Note: the PDK is modified. The flow below ran on ASAP7 with modified .lib files, in which the cells' delays, pin capacitances and power were randomly rescaled. The results are therefore not those of the original ASAP7. The other PDK files (.lef, .gds, wire RC) are unchanged.

===== src/rtl/ow_pkg.sv =====
// Shared 1-Wire definitions: FSM state encoding, CRC8 polynomial and default frame width.
package ow_pkg;

  typedef enum logic [1:0] {
    IDLE    = 2'd0,
    COLLECT = 2'd1,
    CHECK   = 2'd2
  } ow_state_t;

  localparam logic [7:0] OW_CRC8_POLY  = 8'h8C;
  localparam int         OW_FRAME_BITS = 64;

endpackage


===== src/rtl/ow_frame_assembler_if.sv =====
// Bit-stream input and frame/byte result bundle between the sampler and the slave command logic.
interface ow_frame_assembler_if
  import ow_pkg::*;
#(
  parameter int FRAME_BITS = OW_FRAME_BITS
);

  // Handshake: i_bit_ready is a one-cycle strobe with no backpressure; i_bit_val is
  // meaningful only while i_bit_ready=1. o_byte_valid, o_frame_valid and o_frame_abort
  // are one-cycle pulses; their data outputs hold until the next update.
  logic                  i_presence_pulse;
  logic                  i_bit_val;
  logic                  i_bit_ready;
  logic [7:0]            o_byte;
  logic                  o_byte_valid;
  logic [FRAME_BITS-1:0] o_frame;
  logic                  o_frame_valid;
  logic                  o_crc_ok;
  logic                  o_frame_abort;
  logic                  o_busy;
  ow_state_t             dbg_state;

  modport slave (
    input  i_presence_pulse, i_bit_val, i_bit_ready,
    output o_byte, o_byte_valid, o_frame, o_frame_valid, o_crc_ok, o_frame_abort, o_busy,
    output dbg_state
  );

  modport master (
    output i_presence_pulse, i_bit_val, i_bit_ready,
    input  o_byte, o_byte_valid, o_frame, o_frame_valid, o_crc_ok, o_frame_abort, o_busy,
    input  dbg_state
  );

endinterface


===== src/rtl/ow_crc8_step.sv =====
// Single-bit update of the reflected 1-Wire CRC8, shared by slave and master datapaths.
module ow_crc8_step
  import ow_pkg::*;
#(
  parameter logic [7:0] POLY = OW_CRC8_POLY
) (
  input  logic [7:0] crc_in,
  input  logic       bit_in,
  output logic [7:0] crc_out
);

  logic fb;

  assign fb      = crc_in[0] ^ bit_in;
  assign crc_out = (crc_in >> 1) ^ (fb ? POLY : 8'h00);

endmodule


===== src/rtl/ow_frame_assembler.sv =====
// Assembles sampled 1-Wire bits LSB-first into bytes and a frame, with a running CRC8 check.
module ow_frame_assembler
  import ow_pkg::*;
#(
  parameter int         FRAME_BITS = OW_FRAME_BITS,
  parameter logic [7:0] CRC_POLY   = OW_CRC8_POLY
) (
  input  logic                  clk,
  input  logic                  reset,
  ow_frame_assembler_if.slave   bus
);

  localparam int IW = $clog2(FRAME_BITS);

  ow_state_t  state, state_nxt;
  logic       pres_q;
  logic       pres_rise;
  logic [6:0] bit_cnt;
  logic [7:0] byte_sr;
  logic [7:0] crc;
  logic [7:0] crc_next;
  logic       last_bit;

  assign pres_rise     = bus.i_presence_pulse & ~pres_q;
  assign last_bit      = (bit_cnt == 7'(FRAME_BITS - 1));
  assign bus.o_busy    = (state == COLLECT);
  assign bus.dbg_state = state;

  ow_crc8_step #(.POLY(CRC_POLY)) u_crc_step (
    .crc_in  (crc),
    .bit_in  (bus.i_bit_val),
    .crc_out (crc_next)
  );

  always_ff @(posedge clk) begin
    if (reset) state <= IDLE;
    else       state <= state_nxt;
  end

  always_comb begin
    state_nxt = state;
    case (state)
      IDLE:    if (pres_rise) state_nxt = COLLECT;
      COLLECT: if (!pres_rise && bus.i_bit_ready && last_bit) state_nxt = CHECK;
      CHECK:   state_nxt = IDLE;
      default: state_nxt = IDLE;
    endcase
  end

  always_ff @(posedge clk) begin
    if (reset) begin
      pres_q            <= 1'b0;
      bit_cnt           <= '0;
      byte_sr           <= '0;
      crc               <= '0;
      bus.o_byte        <= '0;
      bus.o_byte_valid  <= 1'b0;
      bus.o_frame       <= '0;
      bus.o_frame_valid <= 1'b0;
      bus.o_crc_ok      <= 1'b0;
      bus.o_frame_abort <= 1'b0;
    end else begin
      pres_q            <= bus.i_presence_pulse;
      bus.o_byte_valid  <= 1'b0;
      bus.o_frame_valid <= 1'b0;
      bus.o_frame_abort <= 1'b0;
      case (state)
        IDLE: begin
          if (pres_rise) begin
            bit_cnt      <= '0;
            byte_sr      <= '0;
            crc          <= '0;
            bus.o_crc_ok <= 1'b0;
          end
        end
        COLLECT: begin
          // A new presence edge restarts the frame and drops any bit strobed alongside it.
          if (pres_rise) begin
            bit_cnt           <= '0;
            byte_sr           <= '0;
            crc               <= '0;
            bus.o_crc_ok      <= 1'b0;
            bus.o_frame_abort <= 1'b1;
          end else if (bus.i_bit_ready) begin
            byte_sr                     <= {bus.i_bit_val, byte_sr[7:1]};
            bus.o_frame[bit_cnt[IW-1:0]] <= bus.i_bit_val;
            crc                         <= crc_next;
            bit_cnt                     <= last_bit ? 7'd0 : bit_cnt + 7'd1;
            if (bit_cnt[2:0] == 3'd7) begin
              bus.o_byte       <= {bus.i_bit_val, byte_sr[7:1]};
              bus.o_byte_valid <= 1'b1;
            end
          end
        end
        CHECK: begin
          // The trailing CRC byte is folded in, so a good frame leaves a zero remainder.
          bus.o_frame_valid <= 1'b1;
          bus.o_crc_ok      <= (crc == 8'h00);
        end
        default: ;
      endcase
    end
  end

endmodule


===== src/flat_wrapper.sv =====
// flat-port wrapper written by rule: the top's interface ports become plain ports
module ow_frame_assembler_flat import ow_pkg::*;
#(
  parameter int         FRAME_BITS = OW_FRAME_BITS,
  parameter logic [7:0] CRC_POLY   = OW_CRC8_POLY
)
  (clk, reset, bus_i_presence_pulse, bus_i_bit_val, bus_i_bit_ready, bus_o_byte, bus_o_byte_valid, bus_o_frame, bus_o_frame_valid, bus_o_crc_ok, bus_o_frame_abort, bus_o_busy, bus_dbg_state);
  ow_frame_assembler_if #(.FRAME_BITS(FRAME_BITS)) bus_i ();
  input  logic clk;
  input  logic reset;
  input wire logic [$bits(bus_i.i_presence_pulse)-1:0] bus_i_presence_pulse;
  input wire logic [$bits(bus_i.i_bit_val)-1:0] bus_i_bit_val;
  input wire logic [$bits(bus_i.i_bit_ready)-1:0] bus_i_bit_ready;
  output wire logic [$bits(bus_i.o_byte)-1:0] bus_o_byte;
  output wire logic [$bits(bus_i.o_byte_valid)-1:0] bus_o_byte_valid;
  output wire logic [$bits(bus_i.o_frame)-1:0] bus_o_frame;
  output wire logic [$bits(bus_i.o_frame_valid)-1:0] bus_o_frame_valid;
  output wire logic [$bits(bus_i.o_crc_ok)-1:0] bus_o_crc_ok;
  output wire logic [$bits(bus_i.o_frame_abort)-1:0] bus_o_frame_abort;
  output wire logic [$bits(bus_i.o_busy)-1:0] bus_o_busy;
  output wire logic [$bits(bus_i.dbg_state)-1:0] bus_dbg_state;
  assign bus_i.i_presence_pulse = bus_i_presence_pulse;
  assign bus_i.i_bit_val = bus_i_bit_val;
  assign bus_i.i_bit_ready = bus_i_bit_ready;
  assign bus_o_byte = bus_i.o_byte;
  assign bus_o_byte_valid = bus_i.o_byte_valid;
  assign bus_o_frame = bus_i.o_frame;
  assign bus_o_frame_valid = bus_i.o_frame_valid;
  assign bus_o_crc_ok = bus_i.o_crc_ok;
  assign bus_o_frame_abort = bus_i.o_frame_abort;
  assign bus_o_busy = bus_i.o_busy;
  assign bus_dbg_state = bus_i.dbg_state;
  ow_frame_assembler #(.FRAME_BITS(FRAME_BITS), .CRC_POLY(CRC_POLY)) u_core (.clk(clk), .reset(reset), .bus(bus_i));
endmodule

===== config.mk =====
export PLATFORM = asap7
export DESIGN_NAME = ow_frame_assembler_flat
export DESIGN_NICKNAME = d
export VERILOG_FILES = /design/src/rtl/ow_pkg.sv /design/src/rtl/ow_frame_assembler_if.sv /design/src/rtl/ow_crc8_step.sv /design/src/rtl/ow_frame_assembler.sv /design/src/flat_wrapper.sv
export SDC_FILE = /design/constraint.sdc
export NUM_CORES = 1
export LEC_CHECK = 0
export BC_NLDM_LIB_FILES = /design/modified/asap7sc7p5t_AO_RVT_FF_nldm_211120.lib /design/modified/asap7sc7p5t_INVBUF_RVT_FF_nldm_220122.lib /design/modified/asap7sc7p5t_OA_RVT_FF_nldm_211120.lib /design/modified/asap7sc7p5t_SIMPLE_RVT_FF_nldm_211120.lib /design/modified/asap7sc7p5t_SEQ_RVT_FF_nldm_220123.lib
export BUFFER_PORTS_ARGS = -buffer_cell BUFx2_ASAP7_75t_R
export CORE_AREA = 1.2 1.2 12.1 15
export CORNER = BC
export DETAILED_ROUTE_END_ITERATION = 10
export DIE_AREA = 0 0 13.3 16.2
export PLACE_DENSITY = 0.84
export SETUP_SLACK_MARGIN = 2.0
export SYNTH_ARGS = -nofsm -noshare
export SYNTH_HDL_FRONTEND = slang
export SYNTH_SLANG_ARGS = --single-unit

===== constraint.sdc =====
# times in ps, capacitances in fF
create_clock -name clk -period 180 [get_ports clk]
set_input_delay 18 -clock clk [delete_from_list [all_inputs] [get_ports clk]]
set_output_delay 18 -clock clk [all_outputs]
set_load 0.5 [all_outputs]

===== asap7_excerpts/config.mk =====
# From asap7/config.mk (excerpt)
# A value set with ?= is a default, which the design's own settings replace.
export DONT_USE_CELLS          = *x1p*_ASAP7* *xp*_ASAP7*
export DONT_USE_CELLS          += SDF* ICG*
export PLACE_DENSITY ?= 0.60
export MIN_ROUTING_LAYER       ?= M2
export MIN_CLK_ROUTING_LAYER   ?= M4
export MAX_ROUTING_LAYER       ?= M7

===== asap7_excerpts/tech.lef =====
# From asap7/lef/asap7_tech_1x_201209.lef (excerpt)
LAYER M2
  TYPE ROUTING ;
  DIRECTION HORIZONTAL ;
  WIDTH 0.018 ;
  PITCH 0.045 0.036 ;
END M2
LAYER M3
  TYPE ROUTING ;
  DIRECTION VERTICAL ;
  PITCH 0.036 ;
  WIDTH 0.018 ;
END M3
LAYER M4
  TYPE ROUTING ;
  DIRECTION HORIZONTAL ;
  PITCH 0.048 ;
  WIDTH 0.024 ;
END M4
LAYER M5
  TYPE ROUTING ;
  DIRECTION VERTICAL ;
  PITCH 0.048 ;
  WIDTH 0.024 ;
END M5
LAYER M6
  TYPE ROUTING ;
  DIRECTION HORIZONTAL ;
  PITCH 0.064 ;
  WIDTH 0.032 ;
END M6
LAYER M7
  TYPE ROUTING ;
  DIRECTION VERTICAL ;
  PITCH 0.064 ;
  WIDTH 0.032 ;
  TYPE ROUTING ;
  DIRECTION VERTICAL ;
END M7
# From asap7/lef/asap7sc7p5t_28_R_1x_220121a.lef (excerpt)
SITE asap7sc7p5t
  CLASS CORE ;
  SIZE 0.054 BY 0.270 ;
END asap7sc7p5t

===== asap7_excerpts/setRC.tcl =====
# From asap7/setRC.tcl (excerpt)
# Resistance in kohm and capacitance in fF, per um of wire. Final timing uses extracted values instead.
set_layer_rc -layer M2 -resistance 4.62311E-02 -capacitance 1.84542E-01
set_layer_rc -layer M3 -resistance 3.63251E-02 -capacitance 1.53955E-01
set_layer_rc -layer M4 -resistance 2.03083E-02 -capacitance 1.89434E-01
set_layer_rc -layer M5 -resistance 1.93005E-02 -capacitance 1.71593E-01
set_layer_rc -layer M6 -resistance 1.18619E-02 -capacitance 1.76146E-01
set_layer_rc -layer M7 -resistance 1.25311E-02 -capacitance 1.47030E-01
set_wire_rc -signal -resistance 3.23151E-02 -capacitance 1.73323E-01
set_wire_rc -clock -resistance 5.13971E-02 -capacitance 1.44549E-01

===== asap7_excerpts/modified/cells.lib =====
/* modified .lib: these are not the original PDK's values */
/* An excerpt, not the whole library; the values are the modified ones that the flow read. Cells:
   for some kinds of gate, the type with the most instances after synthesis of run 1. Some cells of
   the worst setup path after layout of run 1 are included. Some of that path's arcs have their
   delay table, with only the index points near the path's slews and loads. The other tables are
   samples, cut to their first index points. All files have the units and conditions of the first.
   Other cells, attributes and tables are omitted. */
/* /design/modified/asap7sc7p5t_AO_RVT_FF_nldm_211120.lib (modified) */
library (asap7sc7p5t_AO_RVT_FF_nldm_211120) {
  delay_model : table_lookup;
  capacitive_load_unit (1,ff);
  leakage_power_unit : "1pW";
  time_unit : "1ps";
  voltage_unit : "1V";
  nom_voltage : 0.77;
  lu_table_template (delay_template_7x7_x1) {
    variable_1 : input_net_transition;
    variable_2 : total_output_net_capacitance;
  }
  power_lut_template (power_template_7x7_x1) {
    variable_1 : input_transition_time;
    variable_2 : total_output_net_capacitance;
  }
  cell (AOI221x1_ASAP7_75t_R) {
    area : 0.20412;
    leakage_power () {
      value : 80.7865;
    }
    pin (Y) {
      direction : output;
      function : "(!A1 * !B1 * !C) + (!A1 * !B2 * !C) + (!A2 * !B1 * !C) + (!A2 * !B2 * !C)";
      max_capacitance : 46.08;
      timing () {
        related_pin : "A1";
        timing_sense : negative_unate;
        timing_type : combinational;
        cell_rise (delay_template_7x7_x1) {
          index_1 ("5, 10");
          index_2 ("0.72, 1.44, 2.88");
          values ( \
            "9.64835, 12.2753, 17.4419", \
            "10.6087, 13.2689, 18.4575" \
          );
        }
      }
      internal_power () {
        related_pin : "C";
        when : "(!A1 * !A2 * !B1 * !B2)";
        rise_power (power_template_7x7_x1) {
          index_1 ("5, 10, 20");
          index_2 ("0.72, 1.44");
          values ( \
            "0.233888, 0.236738", \
            "0.228173, 0.231121", \
            "0.227468, 0.229642" \
          );
        }
      }
    }
    pin (A1) {
      direction : input;
      capacitance : 0.673207;
    }
    pin (A2) {
      direction : input;
      capacitance : 0.641499;
    }
    pin (B1) {
      direction : input;
      capacitance : 0.67486;
    }
    pin (B2) {
      direction : input;
      capacitance : 0.646667;
    }
    pin (C) {
      direction : input;
      capacitance : 0.657805;
    }
  }
}
/* /design/modified/asap7sc7p5t_INVBUF_RVT_FF_nldm_220122.lib (modified) */
library (asap7sc7p5t_INVBUF_RVT_FF_nldm_211120) {
  lu_table_template (delay_template_7x7_x1) {
    variable_1 : input_net_transition;
    variable_2 : total_output_net_capacitance;
  }
  cell (BUFx2_ASAP7_75t_R) {
    area : 0.0729;
    leakage_power () {
      value : 100.025;
    }
    pin (Y) {
      direction : output;
      function : "A";
      max_capacitance : 92.16;
    }
    pin (A) {
      direction : input;
      capacitance : 0.392389;
    }
  }
  cell (BUFx3_ASAP7_75t_R) {
    area : 0.08748;
    pin (Y) {
      direction : output;
      function : "A";
      max_capacitance : 92.16;
      timing () {
        related_pin : "A";
        timing_sense : positive_unate;
        timing_type : combinational;
        cell_rise (delay_template_7x7_x1) {
          index_1 ("40, 80, 160");
          index_2 ("1.44, 2.88, 5.76");
          values ( \
            "21.5307, 23.4526, 26.7072", \
            "26.6511, 28.7023, 32.0445", \
            "33.0152, 35.3011, 38.9126" \
          );
        }
      }
    }
    pin (A) {
      direction : input;
      capacitance : 0.471589;
    }
  }
  cell (BUFx6f_ASAP7_75t_R) {
    area : 0.1458;
    pin (Y) {
      direction : output;
      function : "A";
      max_capacitance : 184.32;
      timing () {
        related_pin : "A";
        timing_sense : positive_unate;
        timing_type : combinational;
        cell_rise (delay_template_7x7_x1) {
          index_1 ("20, 40, 80");
          index_2 ("2.88, 5.76");
          values ( \
            "16.9723, 18.8701", \
            "20.8276, 22.7785", \
            "25.8274, 27.8941" \
          );
        }
      }
    }
    pin (A) {
      direction : input;
      capacitance : 0.906549;
    }
  }
  cell (INVx1_ASAP7_75t_R) {
    area : 0.04374;
    leakage_power () {
      value : 37.5086;
    }
    pin (Y) {
      direction : output;
      function : "!A";
      max_capacitance : 46.08;
      timing () {
        related_pin : "A";
        timing_sense : negative_unate;
        timing_type : combinational;
        cell_rise (delay_template_7x7_x1) {
          index_1 ("5, 10, 20");
          index_2 ("0.72, 1.44");
          values ( \
            "6.17767, 8.52665", \
            "7.93568, 10.5269", \
            "10.4236, 13.8655" \
          );
        }
      }
    }
    pin (A) {
      direction : input;
      capacitance : 0.478601;
    }
  }
}
/* /design/modified/asap7sc7p5t_OA_RVT_FF_nldm_211120.lib (modified) */
library (asap7sc7p5t_OA_RVT_FF_nldm_211120) {
  lu_table_template (delay_template_7x7_x1) {
    variable_1 : input_net_transition;
    variable_2 : total_output_net_capacitance;
  }
  cell (OA211x2_ASAP7_75t_R) {
    area : 0.11664;
    leakage_power () {
      value : 167.002;
    }
    pin (Y) {
      direction : output;
      function : "(A1 * B * C) + (A2 * B * C)";
      max_capacitance : 92.16;
      timing () {
        related_pin : "A2";
        timing_sense : positive_unate;
        timing_type : combinational;
        cell_rise (delay_template_7x7_x1) {
          index_1 ("5, 10, 20, 40");
          index_2 ("1.44, 2.88");
          values ( \
            "17.2091, 19.8527", \
            "18.3027, 20.9061", \
            "20.8802, 23.4659", \
            "24.6718, 27.3227" \
          );
        }
      }
    }
    pin (A1) {
      direction : input;
      capacitance : 0.38964;
    }
    pin (A2) {
      direction : input;
      capacitance : 0.410702;
    }
    pin (B) {
      direction : input;
      capacitance : 0.314652;
    }
    pin (C) {
      direction : input;
      capacitance : 0.322028;
    }
  }
}
/* /design/modified/asap7sc7p5t_SIMPLE_RVT_FF_nldm_211120.lib (modified) */
library (asap7sc7p5t_SIMPLE_RVT_FF_nldm_250407) {
  lu_table_template (delay_template_7x7) {
    variable_1 : input_net_transition;
    variable_2 : total_output_net_capacitance;
  }
  power_lut_template (power_template_7x7) {
    variable_1 : input_transition_time;
    variable_2 : total_output_net_capacitance;
  }
  cell (AND3x1_ASAP7_75t_R) {
    area : 0.08748;
    pin (Y) {
      direction : output;
      function : "(A * B * C)";
      max_capacitance : 46.08;
      timing () {
        related_pin : "B";
        timing_sense : positive_unate;
        timing_type : combinational;
        cell_rise (delay_template_7x7) {
          index_1 ("5, 10");
          index_2 ("0.72, 1.44");
          values ( \
            "19.4561, 22.4773", \
            "20.5536, 23.5661" \
          );
        }
      }
    }
    pin (A) {
      direction : input;
      capacitance : 0.463859;
    }
    pin (B) {
      direction : input;
      capacitance : 0.434837;
    }
    pin (C) {
      direction : input;
      capacitance : 0.458246;
    }
  }
  cell (AND3x2_ASAP7_75t_R) {
    area : 0.10206;
    cell_leakage_power : 101.857;
    leakage_power () {
      value : 101.857;
    }
    pin (Y) {
      direction : output;
      function : "(A * B * C)";
      max_capacitance : 92.16;
    }
    pin (A) {
      direction : input;
      capacitance : 0.464429;
    }
    pin (B) {
      direction : input;
      capacitance : 0.434758;
    }
    pin (C) {
      direction : input;
      capacitance : 0.458318;
    }
  }
  cell (AND5x2_ASAP7_75t_R) {
    area : 0.2916;
    pin (Y) {
      direction : output;
      function : "(A * B * C * D * E)";
      max_capacitance : 368.64;
      timing () {
        related_pin : "A";
        timing_sense : positive_unate;
        timing_type : combinational;
        cell_rise (delay_template_7x7) {
          index_1 ("5, 10, 20");
          index_2 ("5.76, 11.52");
          values ( \
            "33.6931, 44.2161", \
            "35.0623, 45.6051", \
            "37.9551, 48.4685" \
          );
        }
      }
    }
    pin (A) {
      direction : input;
      capacitance : 0.771507;
    }
    pin (B) {
      direction : input;
      capacitance : 0.737406;
    }
    pin (C) {
      direction : input;
      capacitance : 0.759977;
    }
    pin (D) {
      direction : input;
      capacitance : 0.736334;
    }
    pin (E) {
      direction : input;
      capacitance : 0.728013;
    }
  }
  cell (NAND2x1_ASAP7_75t_R) {
    area : 0.08748;
    cell_leakage_power : 172.334;
    leakage_power () {
      value : 172.334;
    }
    pin (Y) {
      direction : output;
      function : "(!A) + (!B)";
      max_capacitance : 46.08;
      timing () {
        related_pin : "A";
        timing_sense : negative_unate;
        timing_type : combinational;
        cell_rise (delay_template_7x7) {
          index_1 ("5, 10");
          index_2 ("0.72, 1.44, 2.88");
          values ( \
            "9.61613, 12.0989, 16.9251", \
            "11.6485, 14.1462, 19.0052" \
          );
        }
      }
    }
    pin (A) {
      direction : input;
      capacitance : 0.992662;
    }
    pin (B) {
      direction : input;
      capacitance : 0.994106;
    }
  }
  cell (NOR2x1_ASAP7_75t_R) {
    area : 0.08748;
    cell_leakage_power : 89.9109;
    leakage_power () {
      value : 89.9109;
    }
    pin (Y) {
      direction : output;
      function : "(!A * !B)";
      max_capacitance : 46.08;
      timing () {
        related_pin : "A";
        timing_sense : negative_unate;
        timing_type : combinational;
        cell_rise (delay_template_7x7) {
          index_1 ("5, 10, 20");
          index_2 ("0.72, 1.44, 2.88");
          values ( \
            "8.78647, 11.2328, 16.0174", \
            "10.3647, 12.8891, 17.6977", \
            "12.398, 15.4077, 20.7508" \
          );
        }
      }
    }
    pin (A) {
      direction : input;
      capacitance : 0.762608;
    }
    pin (B) {
      direction : input;
      capacitance : 0.772933;
    }
  }
  cell (OR3x1_ASAP7_75t_R) {
    area : 0.08748;
    cell_leakage_power : 115.763;
    leakage_power () {
      value : 115.763;
    }
    pin (Y) {
      direction : output;
      function : "(A) + (B) + (C)";
      max_capacitance : 46.08;
      timing () {
        related_pin : "A";
        timing_sense : positive_unate;
        timing_type : combinational;
        cell_rise (delay_template_7x7) {
          index_1 ("5, 10, 20");
          index_2 ("0.72, 1.44, 2.88");
          values ( \
            "8.58756, 10.3768, 13.7306", \
            "9.79729, 11.5888, 14.949", \
            "11.4497, 13.267, 16.6732" \
          );
        }
      }
      internal_power () {
        related_pin : "C";
        rise_power (power_template_7x7) {
          index_1 ("5, 10, 20");
          index_2 ("0.72, 1.44, 2.88");
          values ( \
            "0.366617, 0.378615, 0.388462", \
            "0.357491, 0.367031, 0.37833", \
            "0.348929, 0.35746, 0.367975" \
          );
        }
      }
    }
    pin (A) {
      direction : input;
      capacitance : 0.483734;
    }
    pin (B) {
      direction : input;
      capacitance : 0.453758;
    }
    pin (C) {
      direction : input;
      capacitance : 0.478238;
    }
  }
  cell (XOR2x2_ASAP7_75t_R) {
    area : 0.16038;
    cell_leakage_power : 339.098;
    leakage_power () {
      value : 339.098;
    }
    pin (Y) {
      direction : output;
      function : "(A * !B) + (!A * B)";
      max_capacitance : 92.16;
      timing () {
        related_pin : "A";
        timing_sense : non_unate;
        timing_type : combinational;
        cell_rise (delay_template_7x7) {
          index_1 ("5, 10");
          index_2 ("1.44, 2.88, 5.76");
          values ( \
            "28.8692, 32.1002, 37.6002", \
            "30.703, 33.9391, 39.4381" \
          );
        }
      }
    }
    pin (A) {
      direction : input;
      capacitance : 0.746869;
    }
    pin (B) {
      direction : input;
      capacitance : 0.811305;
    }
  }
}
/* /design/modified/asap7sc7p5t_SEQ_RVT_FF_nldm_220123.lib (modified) */
library (asap7sc7p5t_SEQ_RVT_FF_nldm_220123) {
  lu_table_template (delay_template_7x7) {
    variable_1 : input_net_transition;
    variable_2 : total_output_net_capacitance;
  }
  power_lut_template (passive_power_template_7x1) {
    variable_1 : input_transition_time;
  }
  cell (DFFHQNx1_ASAP7_75t_R) {
    area : 0.2916;
    leakage_power () {
      value : 192.893;
    }
    pin (QN) {
      direction : output;
      function : "IQN";
      max_capacitance : 46.08;
    }
    pin (CLK) {
      direction : input;
      capacitance : 0.407168;
      internal_power () {
        when : "(!D * !QN)";
        fall_power (passive_power_template_7x1) {
          index_1 ("5, 10");
          values ( \
            "0.613148, 0.608199" \
          );
        }
      }
    }
    pin (D) {
      direction : input;
      capacitance : 0.484653;
    }
    ff (IQN,IQNN) {
      clocked_on : "CLK";
      next_state : "!D";
    }
  }
  cell (DFFHQNx2_ASAP7_75t_R) {
    area : 0.30618;
    pin (QN) {
      direction : output;
      function : "IQN";
      max_capacitance : 92.16;
      timing () {
        related_pin : "CLK";
        timing_sense : non_unate;
        timing_type : rising_edge;
        cell_rise (delay_template_7x7) {
          index_1 ("20, 40");
          index_2 ("2.88, 5.76, 11.52");
          values ( \
            "63.4873, 71.7145, 84.9855", \
            "68.5292, 76.7555, 90.0267" \
          );
        }
      }
    }
    pin (CLK) {
      direction : input;
      capacitance : 0.407128;
    }
    pin (D) {
      direction : input;
      capacitance : 0.484811;
    }
    ff (IQN,IQNN) {
      clocked_on : "CLK";
      next_state : "!D";
    }
  }
}

Results with the modified .lib:
Word level (Yosys, flattened, before mapping)
Cells that the tools add are included.
{ "classes": {"bitwise": 7, "mux": 24, "n_lt_le_gt_ge": 2, "n_addsub": 1, "shift": 0, "n_eq_ne": 8, "reduce_logical": 16, "multipliers": 0, "div_mod_pow": 0} }
{ "ops": {"columns": ["operator", "n"], "rows": [
  ["$bwmux 64", 1],
  ["$mux 8", 6],
  ["$pmux 8 s2", 2],
  ["$mux 7", 4],
  ["$pmux 7 s2", 1],
  ["$logic_not 8->1", 1],
  ["$xor 7x8->8", 1],
  ["$add 7x1->7 const B", 1],
  ["$eq 7x6->1 const B", 1],
  ["$lt 6x7->1 const B", 1],
  ["$demux 1 s6", 1],
  ["$ge 6x1->1 const B", 1],
  ["$ne 2x1->1 const B", 3],
  ["$reduce_and 3->1", 2],
  ["$mux 1", 5],
  ["$mux 2", 2],
  ["$not 1->1", 4],
  ["$pmux 2 s2", 1],
  ["$reduce_and 2->1", 2],
  ["$reduce_and 4->1", 1],
  ["$reduce_bool 2->1", 2],
  ["$reduce_or 2->1", 2],
  ["$reduce_or 4->1", 1],
  ["$eq 3x3->1 const B", 1],
  ["other kinds (9)", 11]
]} }
{ "totals": {"register_bits": 102, "word_cells": 69, "output_inout_bits": 79, "latch_bits": 0, "ram_bits": 0, "n_memories": 0, "in_bits": 5, "rom_bits": 0} }

Depth between registers and ports, before layout
Gate-level depths: netlist of run 1.
{ "depth": {"word_depth": 7, "ltp_mapped": 7, "depth_no_buf": 4} }

Cells and area by module
Synthesis of run 1 repeated with hierarchy kept, for this count alone.
{ "hier_totals": {"hier_cells": 650, "hier_area_um2": 78.032} }
{ "modules_own_cells": {"columns": ["module", "cells_per_inst", "area_per_inst_um2", "instances", "seq_area_each_um2"], "rows": [
  ["ow_frame_assembler", 640, 77.026, 1, 29.452],
  ["ow_crc8_step", 10, 1.006, 1, 0.000]
]} }

Worst setup path after synthesis of run 1
OpenSTA, ideal clock, no wires.
{ "synth_timing": {"path_type": "register -> register", "startpoint": "reg u_core.pres_q", "endpoint": "reg, netlist name u_core.bus.o_frame[19]", "path_buffers": 2, "required_ps": 160.2, "setup_ps": 19.8, "stages_incl_launch_ff": 7, "slack_ps": -24.3, "period_less_slack_ps": 204.3, "arrival_ps": 184.5, "cell_sequence": "DFFHQNx1 > NAND2x1 > AND5x2 > BUFx6f > AND4x1 > OA211x2 > BUFx6f"} }
{ "synth_via": {"elab_chain_len": 4} }
{ "synth_rtl": {"columns": ["element", "line_no", "text"], "rows": [
  ["from (decl)", "ow_frame_assembler.sv:16", "logic pres_q;"],
  ["from (signal assigned)", "ow_frame_assembler.sv:63", "pres_q <= bus.i_presence_pulse;"],
  ["$not 1->1", "ow_frame_assembler.sv:24", "assign pres_rise = bus.i_presence_pulse & ~pres_q;"],
  ["$and 1x1->1", "ow_frame_assembler.sv:24", null],
  ["$not 1->1 (no line)", null, null],
  ["$reduce_and 3->1 (no line)", null, null]
]} }
Every way passes these cells.
A chain may end at the register's enable or synchronous reset.

Worst setup path after layout of run 1
{ "layout_timing": {"startpoint": "reg u_core.state[1], in the netlist u_core.bus.dbg_state[1]", "endpoint": "reg, netlist name u_core.bus.o_frame[17]"} }
{ "layout_via": {"elab_chain_len": 2} }
{ "layout_rtl": {"columns": ["element", "line_no", "text"], "rows": [
  ["from (decl)", "ow_frame_assembler.sv:15", "ow_state_t state, state_nxt;"],
  ["from (signal assigned)", "ow_frame_assembler.sv:37", "else state <= state_nxt;"],
  ["$eq 2x1->1", "ow_frame_assembler.sv:67", "case (state)"],
  ["$reduce_and 3->1 (no line)", null, null]
]} }
Every way passes these cells.

The excerpt's cells in the synthesized netlist of run 1
{ "synth_cells_by_type": {"columns": ["cell_type", "n", "area_um2"], "rows": [
  ["DFFHQNx1", 101, 29.452],
  ["INVx1", 83, 3.630],
  ["OR3x1", 59, 5.161],
  ["BUFx2", 46, 3.353],
  ["AOI221x1", 32, 6.532],
  ["OA211x2", 24, 2.799],
  ["BUFx3", 18, 1.575],
  ["AND3x2", 16, 1.633],
  ["AND3x1", 16, 1.400],
  ["BUFx6f", 13, 1.895],
  ["NAND2x1", 12, 1.050],
  ["NOR2x1", 10, 0.875],
  ["XOR2x2", 2, 0.321],
  ["AND5x2", 1, 0.292],
  ["other types (22)", 140, 15.732],
  ["all cells", 573, 75.699]
]} }

Cell delays on the worst setup path of the routed design of run 1
With extracted wires. A load is pins plus wire; the timer also models wire resistance, so a delay can differ from the table's value at that load.
{ "layout_path_start": {"path_type": "register -> register", "launch_clock_arrival_ps": 52.3} }
{ "layout_arcs": {"columns": ["cell_type", "pins", "edge_in_out", "input_wire_delay_ps", "in_slew_ps", "output_load_fF", "cell_delay_ps", "out_arrival_ps"], "rows": [
  ["DFFHQNx2", "CLK to QN", "rise to rise", 0.0, 23.4, 4.80, 69.6, 121.9],
  ["BUFx6f", "A to Y", "rise to rise", 0.5, 36.4, 1.92, 19.5, 141.8],
  ["AND5x2", "A to Y", "rise to rise", 0.1, 6.9, 8.91, 38.3, 180.3],
  ["BUFx3", "A to Y", "rise to rise", 2.7, 44.1, 1.22, 21.7, 204.7],
  ["AND3x1", "B to Y", "rise to rise", 0.1, 7.9, 0.69, 19.9, 224.8],
  ["OA211x2", "A2 to Y", "rise to rise", 0.1, 10.5, 0.56, 16.8, 241.7]
]} }
{ "layout_path_end": {"arrival_ps": 241.7, "required_ps": 223.6, "slack_ps": -18.1} }

Results with the modified .lib:
==> out/metrics.yaml, run 1 <==
status:
  status: "complete, but fails checks"
  violations: "negative setup slack"
logic_synthesis:
  synth.avg_cell_area_sq_um: 0.132
  yosys_warnings: 1
  ys_seq_area_frac: 0.389
  ys_seq_elements: 101
  syn-num-nets: 578
  synthesis.area_sq_um: 75.7
  ys_types: 36
  syn-instance-count: 573
final_layout:
  final_common_cell: "DFFHQNx1"
  synthToLayoutAreaGrowth_pct: 20.1
  drive_gt1_frac: 0.428
  fillCellCount: 664
  final_cell_mix: "98 x DFFHQNx1, 87 x BUFx2, 81 x INVx1"
  stdcell_area_sq_um: 91.0
  final_nets: 687
  num_antenna_cells: 0
timing:
  report.final.slew_viol_count: 0
  max_freq_ghz: 5.05
  fin_skew_ps: 3.52
  fin_crit_ps: 198
  finalHoldViolCount: 0
  rsz0062_at_grt: "true"
  timing.slew.headroom: 0.781
  setup_viol: 87
  post-route-period-util: 1.10
  worst_pin_slew_ps: 70.1
  setup_slack_ps: -18.1
hold_path:
  hold_depth: 4
  hold_start: "bus_i_presence_pulse"
  min_to: "u_core.pres_q"
  hold_class: "input port to register"
detailed_routing:
  post_drt_wl_per_cell_um: 2.21
  drt-m2-wl_um: 596
  avgViaCountPerCell: 7.37
  vias: 5803
  drt_iter0_markers: 222
  routed_wl_mm: 1.74
  firstDrtPassIters: 4
  route.m3.wl_um: 919
  ant_nets: 0
  post-route-drc-count: 0
  wl_m4_um: 164
global_route:
  grt_start_max_net_pins: 51
  grt_overflow_total: 0
  grt_pass1_wl_mm: 2.71
  grt_pass1_vias: 5352
  grt.total_usage: 0.0952
worst_setup_path:
  critPathMaxStageDelay_ps: 70
  reg2reg_depth: 5
  rrSetupSlack_ps: -18
  crit_type: "register to register"
  crit_required_ps: 224
  cp_slowest_cell: "DFFHQNx2"
  critPathTopFamily: "flip-flops"
  crit_chain: "BUFx6f, AND5x2, BUFx3, AND3x1, OA211x2"
  critPathArrivalTime_ps: 242
  worstSetupEndpointType: "register"
  reg2reg_from: "u_core.bus.dbg_state[1]"
  cp_num_buf_inv: 2
  cp-startpoint: "u_core.bus.dbg_state[1]"
  cp-start-kind: "register"
  r2r-end: "u_core.bus.o_frame[17]"
  worstPathMaxFanout: 14
pwr:
  peakVddDrop_uv: 7780
  p_sw_frac: 0.247
  p_seq_frac: 0.537
  power.density_mw_per_mm2: 14500
  intPower_uw: 995
  combPwrFrac: 0.095
  p_sw_uw: 327
  pwr-share-clk: 0.368
  leakagePower_nw: 80.3
clock_network:
  clk_latency_ps: 53
  cts.clk_slew.worst_paths_ps: 24
  clock-sinks: 101
  cts-root-buf: "BUFx4"
  clockBufferDepth: 2
  cts_max_level: 3
  cts_tree: "done"
  cts_buffers: 9
die:
  die_area_sq_um: 215
  start_util: 0.517
  die_w_um: 13.3
  io_pins: 84
  die_h_um: 16.2
  core-area_sq_um: 147
  rows: 50
place:
  placed_area_sq_um: 83.6
  io_buffers: 83
  dpl.hpwl_mm: 1.18
  dp_slack_ps: -12.6
  gp_congestion: 0.607
job:
  max-cap-violations: 0
==> synth_stat cells <==
master / count / area [sq um]
AND2x4: 1 / 0.146
BUFx2: 46 / 3.35
XOR2x2: 2 / 0.321
AO31x2: 4 / 0.933
OR5x1: 4 / 0.467
AOI221x1: 32 / 6.53
INVx3: 1 / 0.0729
AO21x1: 14 / 1.22
OR4x1: 26 / 2.65
OR4x2: 1 / 0.117
NAND2x2: 1 / 0.146
OAI21x1: 16 / 1.87
AND4x1: 11 / 1.12
XNOR2x2: 1 / 0.160
NOR3x2: 1 / 0.292
BUFx3: 18 / 1.57
AND2x2: 7 / 0.612
DFFHQNx1: 101 / 29.5
INVx1: 83 / 3.63
AO211x2: 1 / 0.233
AND5x2: 1 / 0.292
NAND2x1: 12 / 1.05
INVx2: 4 / 0.233
BUFx6f: 13 / 1.90
NOR2x1: 10 / 0.875
OA21x2: 7 / 0.714
NOR3x1: 1 / 0.160
OR2x2: 9 / 0.787
OA211x2: 24 / 2.80
AOI21x1: 16 / 1.87
OR3x1: 59 / 5.16
AND5x1: 7 / 0.816
AOI211x1: 3 / 0.525
AND3x1: 16 / 1.40
NOR2x2: 4 / 0.583
AND3x2: 16 / 1.63
==> cell type report <==
class                           instances  area, sq um  area share
Timing Repair Buffer                  171         15.4       0.169
Clock inverter                          7         1.57      0.0173
Sequential cell                       101         29.5       0.324
Tap cell                              100         2.92      0.0321
Clock buffer                            9        0.919      0.0101
Inverter                               88         3.99      0.0439
Multi-Input combinational cell        311         36.7       0.403
==> worst max path at each step <==
stage / end / slack [ps] / cells past startpoint
CTS: u_core.bus.o_frame[17] / -13 / 5
finish: u_core.bus.o_frame[17] / -18 / 5
global placement: u_core.bus.o_frame[24] / -11 / 6
detailed placement: u_core.bus.o_frame[21] / -13 / 3
global route: u_core.bus.o_frame[55] / -21 / 6
floorplan: u_core.bus.o_frame[19] / -20 / 6
==> flip-flops by register name, summed over array words and instances (netlist names), 2 cells and up <==
register              cells
u_core.bus.o_frame       64
u_core.bus.o_byte         8
u_core.crc                8
u_core.bit_cnt            7
u_core.byte_sr            7
u_core.bus.dbg_state      2
==> per-stage QoR <==
stage | cells | utilization | total power, mW | hold slack (ps) | setup TNS, ps
after detailed placement | 735 | 0.571 | 0.834 | 38.1 | -759
after global placement | 735 | 0.571 | 0.832 | 38.4 | -539
after CTS | 779 | 0.611 | 1.31 | 5.07 | -599
final | 787 | 0.621 | 1.32 | 6.84 | -899
after floorplan | 573 | - | 0.817 | 18.8 | -470
after global routing | 787 | 0.621 | 1.35 | 5.15 | -1215
==> layer usage <==
metal	GRT usage	vias to the layer above	share of wire
M4	0.0248	76	0.094
M6	0	0	0
M3	0.204	459	0.53
M5	0.0259	0	0.032
M1	-	2201	-
M2	0.205	3067	0.34
M7	0.000525	-	0
==> tightest hold or removal path: stages <==
cell	delay [ps]
BUFx2	11
BUFx2	17
BUFx2	16
AND2x2	15
==> power by group through the flow <==
stage	Clock, mW	Combinational (mW)	Sequential [mW]
2_1_floorplan	0	0.0766	0.740
3_3_place_gp	0	0.0922	0.740
3_5_place_dp	0	0.0936	0.740
4_1_cts	0.484	0.115	0.711
5_1_grt	0.511	0.129	0.711
6_report	0.487	0.125	0.711
==> repair_timing <==
action,CTS,global route
gates cloned,6,4
resized for setup,35,24
setup endpoints to repair,94,100
pin swaps,36,18
setup buffers,19,4
hold endpoints to repair,17,0
hold buffers,3,0
==> logic make-up after synthesis <==
kind of cell | share of synthesized area
simple gates | 0.242
buf+inv | 0.142
compound gates | 0.221
flops | 0.389
xor+xnor | 0.00636
No activity file was read; power rests on OpenSTA's default activity.
==> run 2: changes to the inputs <==
Settings changed: CORE_AREA 1.2 1.2 12.1 15 to 1.2 1.2 13.4 13.6, DIE_AREA 0 0 13.3 16.2 to 0 0 14.6 14.8.
Results with the modified .lib:
==> out/metrics.yaml, run 2 (synthesis results as in run 1) <==
die:
  rows: 45
  die_area_sq_um: 216
  io_pins: 84
  core-area_sq_um: 148
  die_w_um: 14.6
  start_util: 0.513
  die_h_um: 14.8
status:
  status: "complete, but fails checks"
  violations: "negative setup slack"
place:
  dpl.hpwl_mm: 1.14
  io_buffers: 83
  gp_congestion: 0.585
  dp_slack_ps: -13.2
final_layout:
  largest_register: "u_core.bus.o_frame"
  final_common_cell: "DFFHQNx1"
  fillCellCount: 681
  final_cell_mix: "100 x DFFHQNx1, 88 x BUFx2, 83 x INVx1"
  reg_top3: "u_core.bus.o_frame (64), u_core.bus.o_byte (8), u_core.crc (8)"
  synthToLayoutAreaGrowth_pct: 18.4
  drive_gt1_frac: 0.408
  ff_latch_area_sq_um: 29.5
  final_nets: 683
  largest_reg_flops: 64
  multi_input_area_sq_um: 36.3
  num_antenna_cells: 0
global_route:
  grt_pass1_vias: 5188
  grt_overflow_total: 0
  grt_start_max_net_pins: 52
  grt_pass1_wl_mm: 2.55
  grt.total_usage: 0.0913
detailed_routing:
  ant_nets: 0
  firstDrtPassIters: 4
  routed_wl_mm: 1.65
  vias: 5743
  post-route-drc-count: 0
  avgViaCountPerCell: 7.45
  post_drt_wl_per_cell_um: 2.14
  drt_iter0_markers: 245
timing:
  whs_ps: 4.78
  rsz0062_at_grt: "true"
  max_freq_ghz: 5.10
  report.final.slew_viol_count: 0
  timing.slew.headroom: 0.775
  fin_crit_ps: 196
  finalHoldViolCount: 0
  setup_slack_ps: -16.1
  post-route-period-util: 1.09
  setup_viol: 92
  worst_pin_slew_ps: 72.0
  fin_skew_ps: 2.67
worst_setup_path:
  rrSetupSlack_ps: -16
  reg2reg_from: "u_core.pres_q"
  r2r-end: "u_core.bus.o_frame[21]"
  crit_required_ps: 224
  cp-start-kind: "register"
  worstSetupEndpointType: "register"
  reg2reg_depth: 4
  crit_type: "register to register"
  worstPathMaxFanout: 16
  critPathArrivalTime_ps: 240
hold_path:
  hold_start: "bus_i_bit_val"
  min_to: "u_core.byte_sr[7]"
  hold_depth: 4
  hold_class: "input port to register"
clock_network:
  cts_buffers: 9
  clock-sinks: 101
  clockBufferDepth: 2
  cts-root-buf: "BUFx4"
  cts_tree: "done"
  clk_latency_ps: 52
  cts.clk_slew.worst_paths_ps: 20
  cts_max_level: 3
pwr:
  peakVddDrop_uv: 6360
  power.density_mw_per_mm2: 16100
  leakagePower_nw: 80.4
job:
  max-cap-violations: 0
[run 2: cell types whose count changed in the layout (fill, tap and decap cells not counted), sizes merged]
cell,delta
CKINVDC,-4
BUF,+3
INV,-3
AND2,-1
OR4,-1
[run 2: worst max-delay path, cell delays in order (launching register included)]
cell and delay, ps:
DFFHQNx1 54, NAND2x1 25, AND5x2 47, AND5x1 40, OA211x2 19
[run 2: final cells by class]
| cell class | count | share of cell area |
|---|---|---|
| well taps | 90 | 0.0293 |
| multi-input cells | 309 | 0.406 |
| clock buffers | 14 | 0.0207 |
| inverters | 88 | 0.0443 |
| repair buffers | 169 | 0.171 |
| flip-flops and latches | 101 | 0.329 |
[run 2: through the flow]
stage	cell area [sq um]	util	power [mW]	cells	setup TNS, ps
2_1_floorplan	76.9	-	0.817	573	-470
3_3_place_gp	83.8	0.568	0.832	728	-580
3_5_place_dp	83.8	0.568	0.833	728	-724
4_1_cts	88.4	0.599	1.43	762	-521
5_1_grt	89.6	0.607	1.47	771	-1156
6_report	89.6	0.607	1.44	771	-627
[run 2: worst max-delay path by stage]
stage	from	endpoint	cells after the start
3_3_place_gp	u_core.pres_q	u_core.bus.o_frame[21]	4
3_5_place_dp	u_core.pres_q	u_core.bus.o_frame[21]	4
6_report	u_core.pres_q	u_core.bus.o_frame[21]	4
2_1_floorplan	u_core.bus.dbg_state[1]	u_core.bus.o_frame[19]	6
5_1_grt	u_core.pres_q	u_core.bus.o_frame[60]	6
4_1_cts	u_core.pres_q	u_core.bus.o_frame[60]	6
[run 2: power by group]
part           switching, mW  internal (mW)
combinational         0.0554         0.0615
clock                  0.228          0.383
sequential           0.00252          0.709
[run 2: layer usage]
metal	GRT usage	up-vias	wire (um)	share of wire
M2	0.197	3056	579	0.35
M7	0	-	0	0
M6	0	0	0	0
M1	-	2187	-	-
M4	0.0314	63	183	0.11
M5	0.0232	0	49	0.030
M3	0.190	437	839	0.51
[run 2: repair_timing]
action,CTS,global route
hold buffers,5,0
pin swaps,32,18
setup buffers,10,9
resized for setup,30,14
endpoints found under the hold margin,11,0
gates cloned,5,0
setup endpoints to repair,88,90
==> run 3: changes to the inputs <==
Settings changed: BUFFER_PORTS_ARGS -buffer_cell BUFx2_ASAP7_75t_R to -buffer_cell BUFx3_ASAP7_75t_R.
Results with the modified .lib:
==> out/metrics.yaml, run 3 (synthesis results as in run 1) <==
place:
  gp_congestion: 0.602
  dpl.hpwl_mm: 1.17
  io_buffers: 83
clock_network:
  cts-root-buf: "BUFx4"
  cts_tree: "done"
  cts.clk_slew.worst_paths_ps: 21
  cts_max_level: 3
  cts_buffers: 9
  clk_latency_ps: 52
  clockBufferDepth: 2
  clock-sinks: 101
pwr:
  leakagePower_nw: 83.4
  power.total_mw: 1.38
  power.density_mw_per_mm2: 15200
  peakVddDrop_uv: 5700
final_layout:
  final_cell_mix: "133 x BUFx3, 100 x DFFHQNx1, 83 x INVx1"
  final_common_cell: "BUFx3"
  ff_latch_area_sq_um: 29.5
  multi_input_area_sq_um: 36.1
  largest_register: "u_core.bus.o_frame"
  largest_reg_flops: 64
  final_nets: 682
  fillCellCount: 711
  drive_gt1_frac: 0.412
  synthToLayoutAreaGrowth_pct: 19.9
  num_antenna_cells: 0
  reg_top3: "u_core.bus.o_frame (64), u_core.bus.o_byte (8), u_core.crc (8)"
worst_setup_path:
  critPathArrivalTime_ps: 229
  r2r-end: "u_core.bus.o_frame[34]"
  rrSetupSlack_ps: -13
  worstPathMaxFanout: 18
  reg2reg_from: "u_core.pres_q"
  worstSetupEndpointType: "register"
  crit_required_ps: 217
  cp-start-kind: "register"
  reg2reg_depth: 6
  crit_type: "register to register"
global_route:
  use_m2: 0.205
  grt_start_max_net_pins: 52
  grtUsagem3: 0.190
  grt_pass1_wl_mm: 2.59
  grt_overflow_total: 0
  grt_pass1_vias: 5225
  globalRoutem4Util: 0.0248
  grt.total_usage: 0.0920
  busiest_layer: "M2"
timing:
  worst_pin_slew_ps: 66.8
  setup_viol: 93
  whs_ps: 3.91
  finalHoldViolCount: 0
  fin_skew_ps: 3.21
  post-route-period-util: 1.07
  report.final.slew_viol_count: 0
  rsz0062_at_grt: "true"
  fin_crit_ps: 193
  setup_slack_ps: -12.6
  max_freq_ghz: 5.19
  timing.slew.headroom: 0.791
detailed_routing:
  ant_nets: 0
  avgViaCountPerCell: 7.42
  route.m3.wl_um: 832
  vias: 5728
  routed_wl_mm: 1.64
  drt-m2-wl_um: 595
  post-route-drc-count: 0
  drt_iter0_markers: 175
  post_drt_wl_per_cell_um: 2.12
  wl_m4_um: 161
  firstDrtPassIters: 4
status:
  violations: "negative setup slack"
  status: "complete, but fails checks"
hold_path:
  hold_class: "input port to register"
  min_to: "u_core.bus.dbg_state[0]"
  hold_start: "bus_i_bit_ready"
  hold_depth: 4
die:
  die_area_sq_um: 216
  die_h_um: 14.8
  start_util: 0.513
  rows: 45
  die_w_um: 14.6
  io_pins: 84
  core-area_sq_um: 148
job:
  max-cap-violations: 0
==> run 3: what timing repair did <==
item                                   CTS  global route
resized for setup                       18            17
setup buffers                           14             3
pin swaps                               17            16
hold buffers                             6             1
setup endpoints to repair               96            98
endpoints found under the hold margin   41             1
gates cloned                             3             1
==> run 3: area by class of cell <==
class	count	share of cell area
timing repair buffer	170	0.183
sequential	101	0.325
clock inverter	4	0.00675
tap	90	0.0289
multi-input combinational	307	0.398
inverter	88	0.0437
clock buffer	12	0.0156
==> run 3: stage by stage <==
stage / worst slack (ps) / area, sq um / TNS, ps / utilization / std cells
final: -12.6 / 90.8 / -659 / 0.615 / 772
after global routing: -16.2 / 90.8 / -1072 / 0.615 / 772
after CTS: -6.65 / 89.8 / -323 / 0.608 / 767
after detailed placement: -15.8 / 85.0 / -836 / 0.576 / 728
after global placement: -12.2 / 85.0 / -630 / 0.576 / 728
after floorplan: -20.2 / 76.9 / -470 / - / 573
==> run 3: metal layers <==
layer / part of all wire / vias to the layer above
M1: - / 2182
M2: 0.36 / 3066
M3: 0.51 / 420
M4: 0.098 / 60
M5: 0.029 / 0
M6: 0 / 0
M7: 0 / -
==> run 3: worst max-delay path: stages (launching register included) <==
cell and delay, ps:
DFFHQNx1 55, BUFx3 20, AND2x4 18, OR5x1 30, BUFx6f 24, OR3x1 20, AOI221x1 10
==> run 3: power by group <==
group,leakage [nW],internal (mW),switching (mW)
clock network,1.66,0.307,0.244
logic,60.4,0.0596,0.0535
registers,21.4,0.708,0.00250
total,83.4,1.08,0.300
==> run 3: worst max path at each step <==
stage | startpoint | end | slack (ps)
after floorplan | u_core.bus.dbg_state[1] | u_core.bus.o_frame[19] | -20
after global placement | u_core.pres_q | u_core.bus.o_frame[63] | -12
after detailed placement | u_core.pres_q | u_core.bus.o_frame[63] | -16
after CTS | u_core.pres_q | u_core.bus.o_frame[55] | -7
after global routing | u_core.pres_q | u_core.bus.o_frame[60] | -16
final | u_core.pres_q | u_core.bus.o_frame[34] | -13
